==> src/rtl/dtack_gen_pkg.sv <==
// Shared Raven68k bus definitions: terminator FSM states, decoded regions and
// default wait-state constants used by dtack_gen and the memory decoder docs.
package raven_bus_pkg;

  typedef enum logic [2:0] {
    IDLE,
    DECODE,
    WAIT,
    DWAIT,
    HANG,
    ASSERT,
    BERR
  } state_t;

  typedef enum logic [1:0] {
    REG_NONE,
    REG_RAM,
    REG_ROM,
    REG_DUART
  } region_t;

  localparam int DEF_RAM_WAIT = 0;
  localparam int DEF_ROM_WAIT = 2;
  localparam int DEF_WAIT_W   = 4;
`ifdef DTACK_GEN_WATCHDOG_EN
  localparam int DEF_WDOG_CYCLES = 64;
  localparam int DEF_WDOG_W      = 8;
`endif

  // Idle level of the active-low strobes, used as the synchronizer preset.
  localparam logic SYNC_PRESET = 1'b1;

  // Region priority ROM > DUART > RAM; all selects are active-low.
  function automatic region_t decode_region(input logic [1:0] ram_cs,
                                            input logic [1:0] rom_cs,
                                            input logic       duart_cs);
    if (rom_cs != 2'b11) return REG_ROM;
    if (!duart_cs)       return REG_DUART;
    if (ram_cs != 2'b11) return REG_RAM;
    return REG_NONE;
  endfunction

endpackage

==> src/rtl/dtack_gen_sync2.sv <==
// Two-flop synchronizer for active-low asynchronous strobes; both flops
// preset to the inactive (high) level on reset.
module sync2
  import raven_bus_pkg::*;
(
  input  logic clk,
  input  logic reset,
  input  logic d,
  output logic q
);

  logic meta;

  always_ff @(posedge clk or negedge reset) begin
    if (!reset) begin
      meta <= SYNC_PRESET;
      q    <= SYNC_PRESET;
    end else begin
      meta <= d;
      q    <= meta;
    end
  end

endmodule

==> src/rtl/dtack_gen.sv <==
// Raven68k bus-cycle terminator: drives /DTACK after a per-region wait count,
// or after the DUART's own /DTACK. Build with DTACK_GEN_WATCHDOG_EN for /BERR.
module dtack_gen
  import raven_bus_pkg::*;
#(
  parameter int RAM_WAIT = DEF_RAM_WAIT,
  parameter int ROM_WAIT = DEF_ROM_WAIT,
  parameter int WAIT_W   = DEF_WAIT_W
`ifdef DTACK_GEN_WATCHDOG_EN
  ,
  parameter int WDOG_CYCLES = DEF_WDOG_CYCLES,
  parameter int WDOG_W      = DEF_WDOG_W
`endif
) (
  input  logic       clk,
  input  logic       reset,
  input  logic       as,
  input  logic       ram_evn_cs,
  input  logic       ram_odd_cs,
  input  logic       rom_evn_cs,
  input  logic       rom_odd_cs,
  input  logic       duart_cs,
  input  logic       duart_dtack,
  output logic       dtack,
  output logic       berr,
  output logic       busy,
  output logic [2:0] state_dbg
);

  state_t            state;
  logic [WAIT_W-1:0] wcnt;
  logic              as_s;
  logic              dk_s;
  region_t           region;

  sync2 u_as_sync (.clk(clk), .reset(reset), .d(as),          .q(as_s));
  sync2 u_dk_sync (.clk(clk), .reset(reset), .d(duart_dtack), .q(dk_s));

  // Selects are held stable by the decoder while /AS is low, so no sync needed.
  assign region    = decode_region({ram_evn_cs, ram_odd_cs},
                                   {rom_evn_cs, rom_odd_cs}, duart_cs);
  assign busy      = (state != IDLE);
  assign state_dbg = state;

`ifdef DTACK_GEN_WATCHDOG_EN
  logic [WDOG_W-1:0] wdog;
  logic              wdog_hit;
  assign wdog_hit = (wdog == WDOG_W'(WDOG_CYCLES - 1));
`else
  assign berr = 1'b1;
`endif

  always_ff @(posedge clk or negedge reset) begin
    if (!reset) begin
      state <= IDLE;
      wcnt  <= '0;
      dtack <= 1'b1;
`ifdef DTACK_GEN_WATCHDOG_EN
      wdog  <= '0;
      berr  <= 1'b1;
`endif
    end else begin
      case (state)
        IDLE: if (!as_s) state <= DECODE;
        DECODE: begin
          if (as_s) begin
            state <= IDLE;
          end else begin
            case (region)
              REG_ROM: begin
                wcnt  <= WAIT_W'(ROM_WAIT);
                state <= WAIT;
              end
              REG_RAM: begin
                wcnt  <= WAIT_W'(RAM_WAIT);
                state <= WAIT;
              end
              REG_DUART: state <= DWAIT;
              default:   state <= HANG;
            endcase
          end
        end
        // A strobe release seen on the same edge as wcnt==0 aborts the cycle.
        WAIT: begin
          if (as_s) begin
            state <= IDLE;
            wcnt  <= '0;
          end else if (wcnt == '0) begin
            state <= ASSERT;
            dtack <= 1'b0;
          end else begin
            wcnt <= wcnt - 1'b1;
          end
        end
        DWAIT: begin
          if (as_s) begin
            state <= IDLE;
          end else if (!dk_s) begin
            state <= ASSERT;
            dtack <= 1'b0;
          end
        end
        HANG: if (as_s) state <= IDLE;
        ASSERT: begin
          if (as_s) begin
            state <= IDLE;
            dtack <= 1'b1;
          end
        end
        BERR: begin
          if (as_s) begin
            state <= IDLE;
`ifdef DTACK_GEN_WATCHDOG_EN
            berr  <= 1'b1;
`endif
          end
        end
        default: state <= IDLE;
      endcase

`ifdef DTACK_GEN_WATCHDOG_EN
      if (state == IDLE) begin
        wdog <= '0;
      end else if (state != ASSERT && wdog != '1) begin
        wdog <= wdog + 1'b1;
      end
      // Watchdog expiry overrides any termination scheduled on the same edge.
      if ((state == DECODE || state == WAIT || state == DWAIT || state == HANG)
          && !as_s && wdog_hit) begin
        state <= BERR;
        berr  <= 1'b0;
        dtack <= 1'b1;
        wcnt  <= '0;
      end
`endif
    end
  end

endmodule

==> config.mk <==
export PLATFORM = asap7
export DESIGN_NAME = dtack_gen
export DESIGN_NICKNAME = d
export VERILOG_FILES = /design/src/rtl/dtack_gen_pkg.sv /design/src/rtl/dtack_gen_sync2.sv /design/src/rtl/dtack_gen.sv
export SDC_FILE = /design/constraint.sdc
export NUM_CORES = 1
export LEC_CHECK = 0
export BUFFER_PORTS_ARGS = -buffer_cell BUFx2_ASAP7_75t_R
export CAP_MARGIN = 10
export CORE_MARGIN = 1.2
export CORE_UTILIZATION = 25
export CORNER = TC
export DETAILED_ROUTE_END_ITERATION = 10
export GPL_ROUTABILITY_DRIVEN = 1
export SYNTH_ARGS = -nofsm -noshare
export SYNTH_HDL_FRONTEND = slang
export SYNTH_SLANG_ARGS = --single-unit
export TNS_END_PERCENT = 1
==> constraint.sdc <==
# times in ps, capacitances in fF
create_clock -name clk -period 530 [get_ports clk]
set_input_delay 26.5 -clock clk [delete_from_list [all_inputs] [get_ports clk]]
set_output_delay 26.5 -clock clk [all_outputs]
set_load 1 [all_outputs]
-- Yosys cells after proc, flatten, opt, wreduce, memory -nomap -nowiden
Cells that the tools add are included.
- register bits: 12
- word-level logic and storage cells: 73
- add/sub/neg operators: 1
- equality and inequality tests: 23
- muxes and demuxes: 32
- reductions and logical operators: 10
- operators with widths (operator ; count):
    two-way mux 3 bit ; 7
    != test 2 bit, second input constant ; 8
    case mux 4 bit (2 select lines) ; 2
    case mux 3 bit (5 select lines) ; 1
    two-way mux 2 bit ; 6
    two-way mux 4 bit ; 3
    two-way mux 1 bit ; 11
    equality test 3 bit, second input constant ; 3
    AND reduction 4 bit ; 2
    equality test 3 x 2 -> 1 bit, second input constant ; 2
    != test 3 x 2 -> 1 bit, second input constant ; 2
    != test 3 bit, second input constant ; 2
    case mux 3 bit (2 select lines) ; 1
    AND reduction 6 bit ; 1
    nonzero test 3 bit ; 2
    equality test 2 bit, second input constant ; 2
    zero test 4 bit ; 1
    != test 2 x 1 -> 1 bit, second input constant ; 2
    subtractor 4 x 1 -> 4 bit, second input constant ; 1
    equality test 3 x 1 -> 1 bit, second input constant ; 1
    zero test 3 bit ; 1
    case mux 1 bit (3 select lines) ; 1
    OR reduction 3 bit ; 1
    equality test 2 x 1 -> 1 bit, second input constant ; 1
    2 further kinds ; 2

-- Depth between registers and ports, before layout
Gate-level depths: netlist of the first run.
- word-level depth: 13
- gate-level depth with buffers: 6
- mapped depth without buffers: 5

-- Cells and area by module
A second synthesis of the first run with hierarchy kept.
- cell total of the unflattened synthesis: 76
- area total of the unflattened synthesis: 10.833 um^2
- by module, submodules not included (module ; instances ; cells each ; area an instance (um^2)):
    dtack_gen ; 1 ; 66 ; 8.938
    sync2 ; 2 ; 5 ; 0.948

-- Worst setup path before layout of the first run
No wires, ideal clock.
- kind: reg-to-reg
- start point: reg wcnt[0]
- end point: reg state[0], in the netlist state_dbg[0]
- setup time: 18.6 ps
- arrival: 225.3 ps
- data required time: 511.4 ps
- slack: 286.1 ps
- stages on the path, launching flop included: 6
- buffers on the path: 0
- period minus slack after synthesis: 243.9 ps
- cell sequence: DFFASRHQNx1 -> AND4x2 -> OR4x1 -> AND4x2 -> AND3x1 -> OR2x2
- cells in the longest elaborated chain, start to end: 3
- RTL lines (element ; RTL line ; text):
    from (decl) ; dtack_gen.sv:31 ; logic [WAIT_W-1:0] wcnt;
    from (signal assigned) ; dtack_gen.sv:71 ; wcnt <= WAIT_W'(ROM_WAIT);
    from (signal assigned) ; dtack_gen.sv:75 ; wcnt <= WAIT_W'(RAM_WAIT);
    from (signal assigned) ; dtack_gen.sv:92 ; wcnt <= wcnt - 1'b1;
    zero test 4 bit ; dtack_gen.sv:88 ; end else if (wcnt == '0) begin
    != test 3 x 2 -> 1 bit (no source line) ; n/a ;
    AND reduction 4 bit (no source line) ; n/a ;
    to (signal assigned) ; dtack_gen.sv:86 ; state <= IDLE;
    to (signal assigned) ; dtack_gen.sv:89 ; state <= ASSERT;
    to (signal assigned) ; dtack_gen.sv:97 ; state <= IDLE;
    to (decl) ; dtack_gen.sv:30 ; state_t state;
Every way passes these cells.
A chain may end at the register's enable or synchronous reset.

-- Final worst setup path of the first run
- start point: reg state[1], in the netlist state_dbg[1]
- end point: reg state[0], in the netlist state_dbg[0]
- cells in the longest elaborated chain, start to end: 4
- elaborated cells between the ends (all ways): 14
- classes of those cells: eq/ne (10); mux (1); reduce/logical (3)
- RTL lines (element ; RTL line ; text):
    from (signal assigned) ; dtack_gen.sv:55 ; state <= IDLE;
    from (signal assigned) ; dtack_gen.sv:64 ; IDLE: if (!as_s) state <= DECODE;
    from (signal assigned) ; dtack_gen.sv:67 ; state <= IDLE;
    equality test 3 bit ; dtack_gen.sv:63 ; case (state)
    OR reduction 3 bit (no source line) ; n/a ;
    != test 2 x 1 -> 1 bit (no source line) ; n/a ;
    AND reduction 4 bit (no source line) ; n/a ;
Parallel ways exist; a longest one is shown, timed or not.

==> metrics.md, run 1 <==
| Metric | Value |
|---|---|
| Nets | `118` |
| Largest net degree at the start of global routing | `10` |
| Synthesized cell area | `10.9 sq um` |
| Die H | `approximately 9 microns` |
| R2R setup slack | `259 ps` |
| IO Pins | `15` |
| Fmax | `3690 MHz` |
| CP Class | `flip-flop to flip-flop` |
| Arrival time at the worst endpoint | `299 ps` |
| Die Footprint | `roughly 81 sq um` |
| Row count | `23` |
| Min cycle time layout | `271 ps` |
| Post-Route WL | `204 microns` |
| Remaining antenna violation count after routing | `0` |
| CP Data Required Time | `558 ps` |
| Worst Setup End Kind | `flip-flop` |
| Hold WC Path Type | `input port to asynchronous set/reset pin` |
| Root Driver | `BUFx2` |
| CTS tree | `done` |
| Maxcap violations | `0` |
| Area grow syn2layout | `29.6%` |
| Non-filler cells in the finished layout | `154` |
| Post-CTS sizing | `0` |
| Buffers added on ports | `13` |
| Via density | `5.27` |
| Worst-path clk slew | `24 ps` |
| Die Span X | `9.01 microns` |
| Total Power | `0.137 mW` |
| GRT Overall Usage | `3.34%` |
| Sw Share | `42.7%` |
| Deepest clock path buffer count | `2` |
| Mapped Avg Cell Area | `approximately 0.15 sq um` |
| Critical path peak fanout | `9` |
| Async SR Flop Fraction | `100%` |
| Slew @ Worst Pin | `106 ps` |
| Hold Slack | `12.5 ps` |
| Worst IR Drop VDD | `0.00222 V` |
| DRT Pass-1 Iters | `2` |
| Clk sink count | `12` |
| Skew final | `3.31 ps` |
| First-pass GRT wire length | `345 microns` |
| Vias in the first global route | `797` |
| Seq pwr share | `35.0%` |
| Leak pwr | `about 8.9 nW` |
| Reg-to-reg startpoint | `state_dbg[1]` |
| Post-Route Utilization | `roughly a third` |
| P_int | `between 0.07 and 0.08 mW` |
| Startpoint types | `flip-flop` |
| Placed Instances | `143` |
| Worst rel slew slack | `between 60% and 70%` |
| Post-Syn Instances | `75` |
| DP HPWL | `approximately 150 microns` |
| Design area | `14.2 sq um` |
| Total grt overflow | `0` |
| ANT cells | `0` |
| Via count | `approximately 800` |
| Count of final max-slew check failures | `0` |
| Layout cell share with drive strength beyond 1 | `34.3%` |
| Synth warnings | `1` |
| Gate power share | `49.6%` |
| Area after DPL | `13.3 sq um` |
| Crit share post-route | `51.2%` |
| Routability congestion estimate | `0.479` |
| RR Endpoint | `state_dbg[0]` |
| Wire per inst | `1.32 microns` |
| CTS buffer count | `3` |
| Setup ws final | `around 260 ps` |
| Register bit total from synthesis | `12` |
| Ys flop type | `DFFASRHQNx1` |
| RSZ-0062 raised after global routing | `false` |
| Initial DRC Count | `5` |
| Pre-CTS WS | `262 ps` |
| Netlist cell types | `33` |
| Core ar. | `40.6 sq um` |
| NetSw | `0.0584 mW` |
| Setup TNS | `0 ps` |
| Register area share after synthesis | `41.6%` |
| Clock share of power | `15.4%` |
| Clock Latency Late Sink | `41 ps` |
| Most common cell after layout, fill and taps aside | `BUFx2` |
| Initial Util | `26.9%` |
| Pwr/cell area | `9660 mW/mm^2` |
| Status | `finished clean` |
| Final hold viol count | `0` |
| H-tree levels | `1` |
| DR DRC count | `0` |
| Final setup vio count | `0` |
| R2R depth | `5` |
| Most frequent cells in the layout | `BUFx2 (23), TIEHIx1 (13), DFFASRHQNx1 (12)` |
## layout make-up
class                   instances  area, sq um
tie cells                      13        0.569
fillers                       209         26.4
multi-input cells              50         5.35
clock buffers                   4        0.394
repair buffers                 20         1.46
flip-flops and latches         12         4.55
well taps                      46         1.34
inverters                       9        0.510
## power groups by stage
| stage | clock [mW] | sequential (mW) | combinational, mW |
|---|---|---|---|
| 2_1_floorplan | 0 | 0.0420 | 0.0667 |
| 3_3_place_gp | 0 | 0.0485 | 0.0671 |
| 3_5_place_dp | 0 | 0.0485 | 0.0671 |
| 4_1_cts | 0.0218 | 0.0478 | 0.0683 |
| 5_1_grt | 0.0230 | 0.0488 | 0.0720 |
| 6_report | 0.0211 | 0.0479 | 0.0679 |
## Yosys cell counts, types with 2 or more instances
cell         number  area (sq um)
AND2x2            2         0.175
AND3x1            5         0.437
AND4x2            2         0.233
AO21x1            4         0.350
AOI21x1           2         0.233
DFFASRHQNx1      12          4.55
INVx1             6         0.262
NAND2x1          10         0.875
OA21x2            2         0.204
OAI21x1           2         0.233
OR3x1             3         0.262
OR4x1             4         0.408
## critical path: stages, from the launching register on
cell and delay [ps]:
DFFASRHQNx1 104, INVx6 27, AO211x2 37, AND4x2 43
AND3x1 26, OR2x2 20
## state kept, by name (all words and copies together), names as in the netlist
name	count
u_dk_sync.q	1
u_dk_sync.meta	1
u_as_sync.q	1
u_as_sync.meta	1
dtack	1
wcnt	4
state_dbg	3
## worst max-delay path by stage
stage,endpoint,start,cells after the start
floorplan,state_dbg[0],wcnt[0],5
global placement,state_dbg[0],state_dbg[1],5
detailed placement,state_dbg[0],state_dbg[1],5
CTS,state_dbg[0],state_dbg[1],5
global route,state_dbg[0],state_dbg[1],5
finish,state_dbg[0],state_dbg[1],5
## metal layers
metal  wire length, microns  track usage [%]
M7                        0                0
M6                        0                0
M5                        8            0.755
M4                       19             2.02
M3                       94             6.61
M2                       81             6.94
## what timing repair did
item	in CTS	in global routing
setup buffers	0	0
endpoints found under the hold margin	14	0
hold buffers	7	0
## cells by family after synthesis
| family | synth area share, % |
|---|---|
| AOI/OAI and AO/OA | 21.1 |
| buffers and inverters | 9.07 |
| DFF | 41.6 |
| other | 0.400 |
| and+or+nand+nor | 27.9 |
No activity file was read; power rests on OpenSTA's default activity.
==> run 2, diff against run 1 <==
==> constraint.sdc (replaced) <==
# times in ps, capacitances in fF
create_clock -name clk -period 260 [get_ports clk]
set_input_delay 13 -clock clk [delete_from_list [all_inputs] [get_ports clk]]
set_output_delay 13 -clock clk [all_outputs]
set_load 1 [all_outputs]
==> metrics.md, run 2 (same netlist as run 1, synthesis figures left out) <==
| Metric | Value |
|---|---|
| Status | `finished clean` |
| First-pass GRT wire length | `355 microns (+2.9%)` |
| CP max stage cell | `DFFASRHQNx1` |
| Worst-path clk slew | `24 ps (about the same)` |
| Clock share of power | `14.2% (-1.2 points)` |
| Worst Setup End Kind | `flip-flop` |
| Gate power share | `59.2% (+9.6 points)` |
| CTS buffer count | `3 (unchanged)` |
| IO Pins | `15 (unchanged)` |
| RR Endpoint | `wcnt[3]` |
| GRT Overall Usage | `3.45% (+0.11 points)` |
| H-tree levels | `1 (unchanged)` |
| Most frequent cells in the layout | `BUFx2 (22), TIEHIx1 (13), DFFASRHQNx1 (12)` |
| Initial DRC Count | `9 (+4)` |
| Layout cell share with drive strength beyond 1 | `37.7% (+3.5 points)` |
| M4 WL post-DR | `20 microns (+5.3%)` |
| CP peak stage delay | `86 ps (-18 ps)` |
| Final hold viol count | `0 (unchanged)` |
| Leak pwr | `10.1 nW (+14%)` |
| DRT Pass-1 Iters | `2 (unchanged)` |
| ANT cells | `0 (unchanged)` |
| Maxcap violations | `0 (unchanged)` |
| R2R setup slack | `8 ps (-251 ps)` |
| Crit share post-route | `96.9% (+46 points)` |
| Filler Cell Count | `217 (+3.8%)` |
| Via density | `5.19 (-1.5%)` |
| Routed wl M3 | `91 microns (-3.2%)` |
| RSZ-0062 raised after global routing | `false` |
| DP HPWL | `161 microns (+4.5%)` |
| DRT M2 WL | `79 microns (-2.5%)` |
| Die Footprint | `81.2 sq um (unchanged)` |
| Area grow syn2layout | `35.6%` |
| CP Data Required Time | `284 ps (-275 ps)` |
| Final setup vio count | `0 (unchanged)` |
| Setup TNS | `0 ps (unchanged)` |
| Hold WC Path Type | `input port to asynchronous set/reset pin` |
| R2R depth | `5 (unchanged)` |
| Root Driver | `BUFx2` |
| Pwr/cell area | `20400 mW/mm^2 (+110%)` |
| Row count | `23 (unchanged)` |
| Critical path peak fanout | `8 (-1)` |
| CTS tree | `done` |
| NetSw | `0.124 mW (+110%)` |
| Core ar. | `40.6 sq um (unchanged)` |
| Post-Route Utilization | `36.5% (+1.6 points)` |
| Fmax | `3970 MHz (+7.6%)` |
| Wire per inst | `1.27 microns (-4.2%)` |
| CP Cell Sequence | `AND2x2 -> AND4x1 -> AOI211x1 -> OA21x2 -> NOR2x2` |
| Die Span X | `9.01 microns (unchanged)` |
| DR DRC count | `0 (unchanged)` |
| Count of final max-slew check failures | `0 (unchanged)` |
| Buffers added on ports | `13 (unchanged)` |
| Slew @ Worst Pin | `66.9 ps (-39.3 ps)` |
| Max FFs per register | `4 (unchanged)` |
| Deepest clock path buffer count | `2 (unchanged)` |
| P_int | `0.178 mW (+130%)` |
| Total grt overflow | `0 (unchanged)` |
| Nets | `124 (+5.1%)` |
| Sw Share | `41.1% (-1.6 points)` |
| Post-CTS sizing | `0 (unchanged)` |
| Clk sink count | `12 (unchanged)` |
| Startpoint types | `flip-flop` |
| Initial Util | `26.9% (unchanged)` |
| Clock Latency Late Sink | `42 ps (about the same)` |
| Via count | `830 (+2.3%)` |
| Critical path's top delay family | `simple AND/OR/NAND/NOR gates` |
| Post-Route WL | `203 microns (-0.49%)` |
| Arrival time at the worst endpoint | `276 ps (-24 ps)` |
| CP Class | `flip-flop to flip-flop` |
| Vias in the first global route | `797 (unchanged)` |
| Die H | `9.01 microns (unchanged)` |
| Skew final | `3.41 ps (+0.102 ps)` |
| Most common cell after layout, fill and taps aside | `BUFx2` |
| Reg-to-reg startpoint | `state_dbg[0]` |
| Seq pwr share | `26.6% (-8.4 points)` |
| Most flops, register | `wcnt` |
| Buf/Inv on CP | `0 (-1)` |
| Worst IR Drop VDD | `0.00422 V (+90%)` |
| Routability congestion estimate | `0.491 (+2.4%)` |
| Worst rel slew slack | `79.1% (+12 points)` |
| Min cycle time layout | `252 ps (-19.2 ps)` |
| Remaining antenna violation count after routing | `0 (unchanged)` |
| Largest net degree at the start of global routing | `13 (+3)` |
run 2: timing repair:
item	CTS	global route
hold endpoints to repair	14	0
setup endpoints to repair	0	2
setup buffers	0	1
hold buffers	6	0
run 2: stage by stage:
stage	cells	setup slack (ps)	total power [mW]	hold slack, ps	cell area, sq um
after floorplan	87	16.1	0.221	-13.7	11.5
after global placement	149	9.70	0.254	18.5	13.9
after detailed placement	149	7.24	0.255	18.5	13.9
after CTS	159	4.14	0.299	2.30	14.7
after global routing	160	0.535	0.317	2.44	14.8
final	160	8.11	0.302	0.842	14.8
run 2: layout make-up:
type	count	area [sq um]	share of cell area [%]
clock buffer	4	0.394	2.65
tie	13	0.569	3.83
timing repair buffer	26	2.11	14.3
multi-input combinational	50	5.35	36.1
inverter	9	0.510	3.44
sequential	12	4.55	30.7
tap	46	1.34	9.05
run 2: worst max-delay path by stage:
stage / startpoint / end / slack, ps / cells past startpoint
2_1_floorplan: wcnt[0] / state_dbg[0] / 16 / 5
3_3_place_gp: state_dbg[2] / wcnt[3] / 10 / 5
3_5_place_dp: state_dbg[2] / wcnt[3] / 7 / 5
4_1_cts: state_dbg[2] / wcnt[3] / 4 / 5
5_1_grt: state_dbg[0] / wcnt[3] / 0.5 / 5
6_report: state_dbg[0] / wcnt[3] / 8 / 5
run 2: worst min-delay path, delay by kind of cell:
kind / cells / cell delay [ps]
buffers and inverters: 3 / 64
run 2: layer usage:
metal | global-route usage, % | vias up | share of wire, %
M1 | - | 331 | -
M2 | 7.73 | 448 | 39
M3 | 6.09 | 40 | 45
M4 | 2.02 | 11 | 9.9
M5 | 1.19 | 0 | 5.9
M6 | 0 | 0 | 0
M7 | 0 | - | 0
run 2: power groups by stage:
stage | sequential (mW) | combinational [mW] | clock (mW)
final | 0.0803 | 0.179 | 0.0430
after global placement | 0.0855 | 0.169 | 0
after floorplan | 0.0856 | 0.136 | 0
after CTS | 0.0844 | 0.171 | 0.0436
after global routing | 0.0816 | 0.190 | 0.0455
after detailed placement | 0.0856 | 0.170 | 0
==> run 3, diff against run 2 <==
--- a/config.mk
+++ b/config.mk
@@ -8,7 +8,7 @@
 export BUFFER_PORTS_ARGS = -buffer_cell BUFx2_ASAP7_75t_R
 export CAP_MARGIN = 10
 export CORE_MARGIN = 1.2
-export CORE_UTILIZATION = 25
+export CORE_UTILIZATION = 40
 export CORNER = TC
 export DETAILED_ROUTE_END_ITERATION = 10
 export GPL_ROUTABILITY_DRIVEN = 1
==> metrics.md, run 3 (same netlist as run 1, synthesis figures left out) <==
| Metric | Value |
|---|---|
| R2R depth | `5 (unchanged)` |
| Vias in the first global route | `831 (+4.3%)` |
| Die Footprint | `58.2 sq um (-28%)` |
| GRT Overall Usage | `4.45% (+1.0 points)` |
| Nets | `123 (-0.81%)` |
| Core ar. | `25.2 sq um (-38%)` |
| # hold bufs at CTS | `6 (unchanged)` |
| CTS tree | `done` |
| Initial Util | `43.4% (+16 points)` |
| CP max stage cell | `DFFASRHQNx1` |
| Fmax | `3990 MHz (+0.40%)` |
| Initial DRC Count | `41 (+32)` |
| First-pass GRT wire length | `337 microns (-5.1%)` |
| Remaining antenna violation count after routing | `0 (unchanged)` |
| Root Driver | `BUFx2` |
| Wire per inst | `1.32 microns (+4.4%)` |
| DP HPWL | `153 microns (-4.8%)` |
| ANT cells | `0 (unchanged)` |
| Deepest clock path buffer count | `2 (unchanged)` |
| CP Data Required Time | `285 ps (+2 ps)` |
| DRT M2 WL | `68 microns (-14%)` |
| Pwr/cell area | `19700 mW/mm^2 (-3.5%)` |
| Clk sink count | `12 (unchanged)` |
| Post-CTS sizing | `0 (unchanged)` |
| R2R setup slack | `9 ps (about the same)` |
| Layout cell share with drive strength beyond 1 | `36.6% (-1.1 points)` |
| DRT Pass-1 Iters | `2 (unchanged)` |
| Total grt overflow | `0 (unchanged)` |
| Max FFs per register | `4 (unchanged)` |
| Worst rel slew slack | `78.3% (-0.82 points)` |
| Crit share post-route | `96.5% (-0.39 points)` |
| Startpoint types | `flip-flop` |
| Most common cell after layout, fill and taps aside | `BUFx2` |
| CP peak stage delay | `87 ps (about the same)` |
| Die Span X | `7.63 microns (-15%)` |
| CP Cell Sequence | `INVx3 -> AO211x2 -> AND4x2 -> AND3x1 -> OR2x2` |
| Skew final | `2.90 ps (-0.511 ps)` |
| RR Endpoint | `state_dbg[0]` |
| Setup TNS | `0 ps (unchanged)` |
| Via density | `5.70 (+9.9%)` |
| Routed wl M3 | `103 microns (+13%)` |
| H-tree levels | `1 (unchanged)` |
| Via count | `844 (+1.7%)` |
| Worst Setup End Kind | `flip-flop` |
| Die H | `7.63 microns (-15%)` |
| Status | `finished clean` |
| Buffers added on ports | `13 (unchanged)` |
| Multi-input logic area | `5.35 sq um (unchanged)` |
| Filler Cell Count | `153 (-29%)` |
| Clock Latency Late Sink | `40 ps (-2 ps)` |
| Setup bufs post-CTS | `0 (unchanged)` |
| Min cycle time layout | `251 ps (-1.01 ps)` |
| Final hold viol count | `0 (unchanged)` |
| Final setup vio count | `0 (unchanged)` |
| Maxcap violations | `0 (unchanged)` |
| Reg area | `4.55 sq um (unchanged)` |
| Most flops, register | `wcnt` |
| Count of final max-slew check failures | `0 (unchanged)` |
| IO Pins | `15 (unchanged)` |
| Post-Route WL | `196 microns (-3.4%)` |
| Total Power | `0.280 mW (-7.5%)` |
| Worst-path clk slew | `20 ps (-4 ps)` |
| DR DRC count | `0 (unchanged)` |
| Arrival time at the worst endpoint | `276 ps (about the same)` |
| Reg-to-reg startpoint | `state_dbg[0]` |
| Worst IR Drop VDD | `0.00834 V (+98%)` |
| CP Class | `flip-flop to flip-flop` |
| Slew @ Worst Pin | `69.6 ps (+2.64 ps)` |
| Critical path peak fanout | `8 (unchanged)` |
| Row count | `18 (-22%)` |
| M4 WL post-DR | `11 microns (-45%)` |
| Hold WC Path Type | `input port to asynchronous set/reset pin` |
| Area grow syn2layout | `30.0%` |
| CTS buffer count | `3 (unchanged)` |
| RSZ-0062 raised after global routing | `false` |
| Routability congestion estimate | `0.464 (-5.5%)` |
| Largest net degree at the start of global routing | `13 (unchanged)` |
| Most frequent cells in the layout | `BUFx2 (22), TIEHIx1 (13), DFFASRHQNx1 (12)` |
| Leak pwr | `9.64 nW (-4.6%)` |
[run 3: cell count changes in the layout (fill, tap and decap cells not counted), sizes merged]
cell,delta
BUF,-2
[run 3: worst max path at each step]
| stage | from | endpoint | slack [ps] | cells after the start |
|---|---|---|---|---|
| 2_1_floorplan | wcnt[0] | state_dbg[0] | 16 | 5 |
| 3_3_place_gp | state_dbg[0] | wcnt[3] | 14 | 5 |
| 3_5_place_dp | state_dbg[0] | state_dbg[0] | 12 | 5 |
| 4_1_cts | state_dbg[0] | state_dbg[0] | 9 | 5 |
| 5_1_grt | state_dbg[0] | state_dbg[0] | 0.7 | 5 |
| 6_report | state_dbg[0] | state_dbg[0] | 9 | 5 |
[run 3: where the power goes]
group / switching (mW) / internal (mW) / total, mW
clock: 0.0165 / 0.0119 / 0.0284
sequential: 0.0166 / 0.0670 / 0.0836
combinational: 0.0869 / 0.0806 / 0.168
total: 0.120 / 0.159 / 0.280
[run 3: layer usage]
layer | vias to the layer above | share of wire [%] | track usage [%]
M7 | - | 0 | 0
M6 | 0 | 0 | 0
M5 | 0 | 6.6 | 2.39
M4 | 15 | 5.6 | 1.55
M3 | 35 | 53 | 9.13
M2 | 466 | 35 | 8.68
M1 | 328 | - | -
[run 3: final cells by class]
cell class / count / share of cell area (%)
Tap cell: 36 / 7.38
Timing Repair Buffer: 25 / 13.8
Tie cell: 13 / 4.00
Clock buffer: 3 / 1.54
Sequential cell: 12 / 32.0
Multi-Input combinational cell: 50 / 37.6
Inverter: 9 / 3.59
[run 3: critical path: cells and delay by family (launching register included)]
kind / cells / cell delay (ps)
simple gates: 3 / 88
compound gates: 1 / 34
buf+inv: 1 / 25
flops: 1 / 87
[run 3: through the flow]
stage          util [%]  cell area [sq um]  instances  setup WS [ps]  hold slack [ps]
2_1_floorplan         -               11.5         87           16.1            -13.7
3_3_place_gp       53.8               13.6        139           13.6             18.4
3_5_place_dp       53.8               13.6        139           11.7             18.5
4_1_cts            56.4               14.2        148           9.04             4.49
6_report           56.4               14.2        148           9.12             3.02
5_1_grt            56.4               14.2        148          0.650             3.04
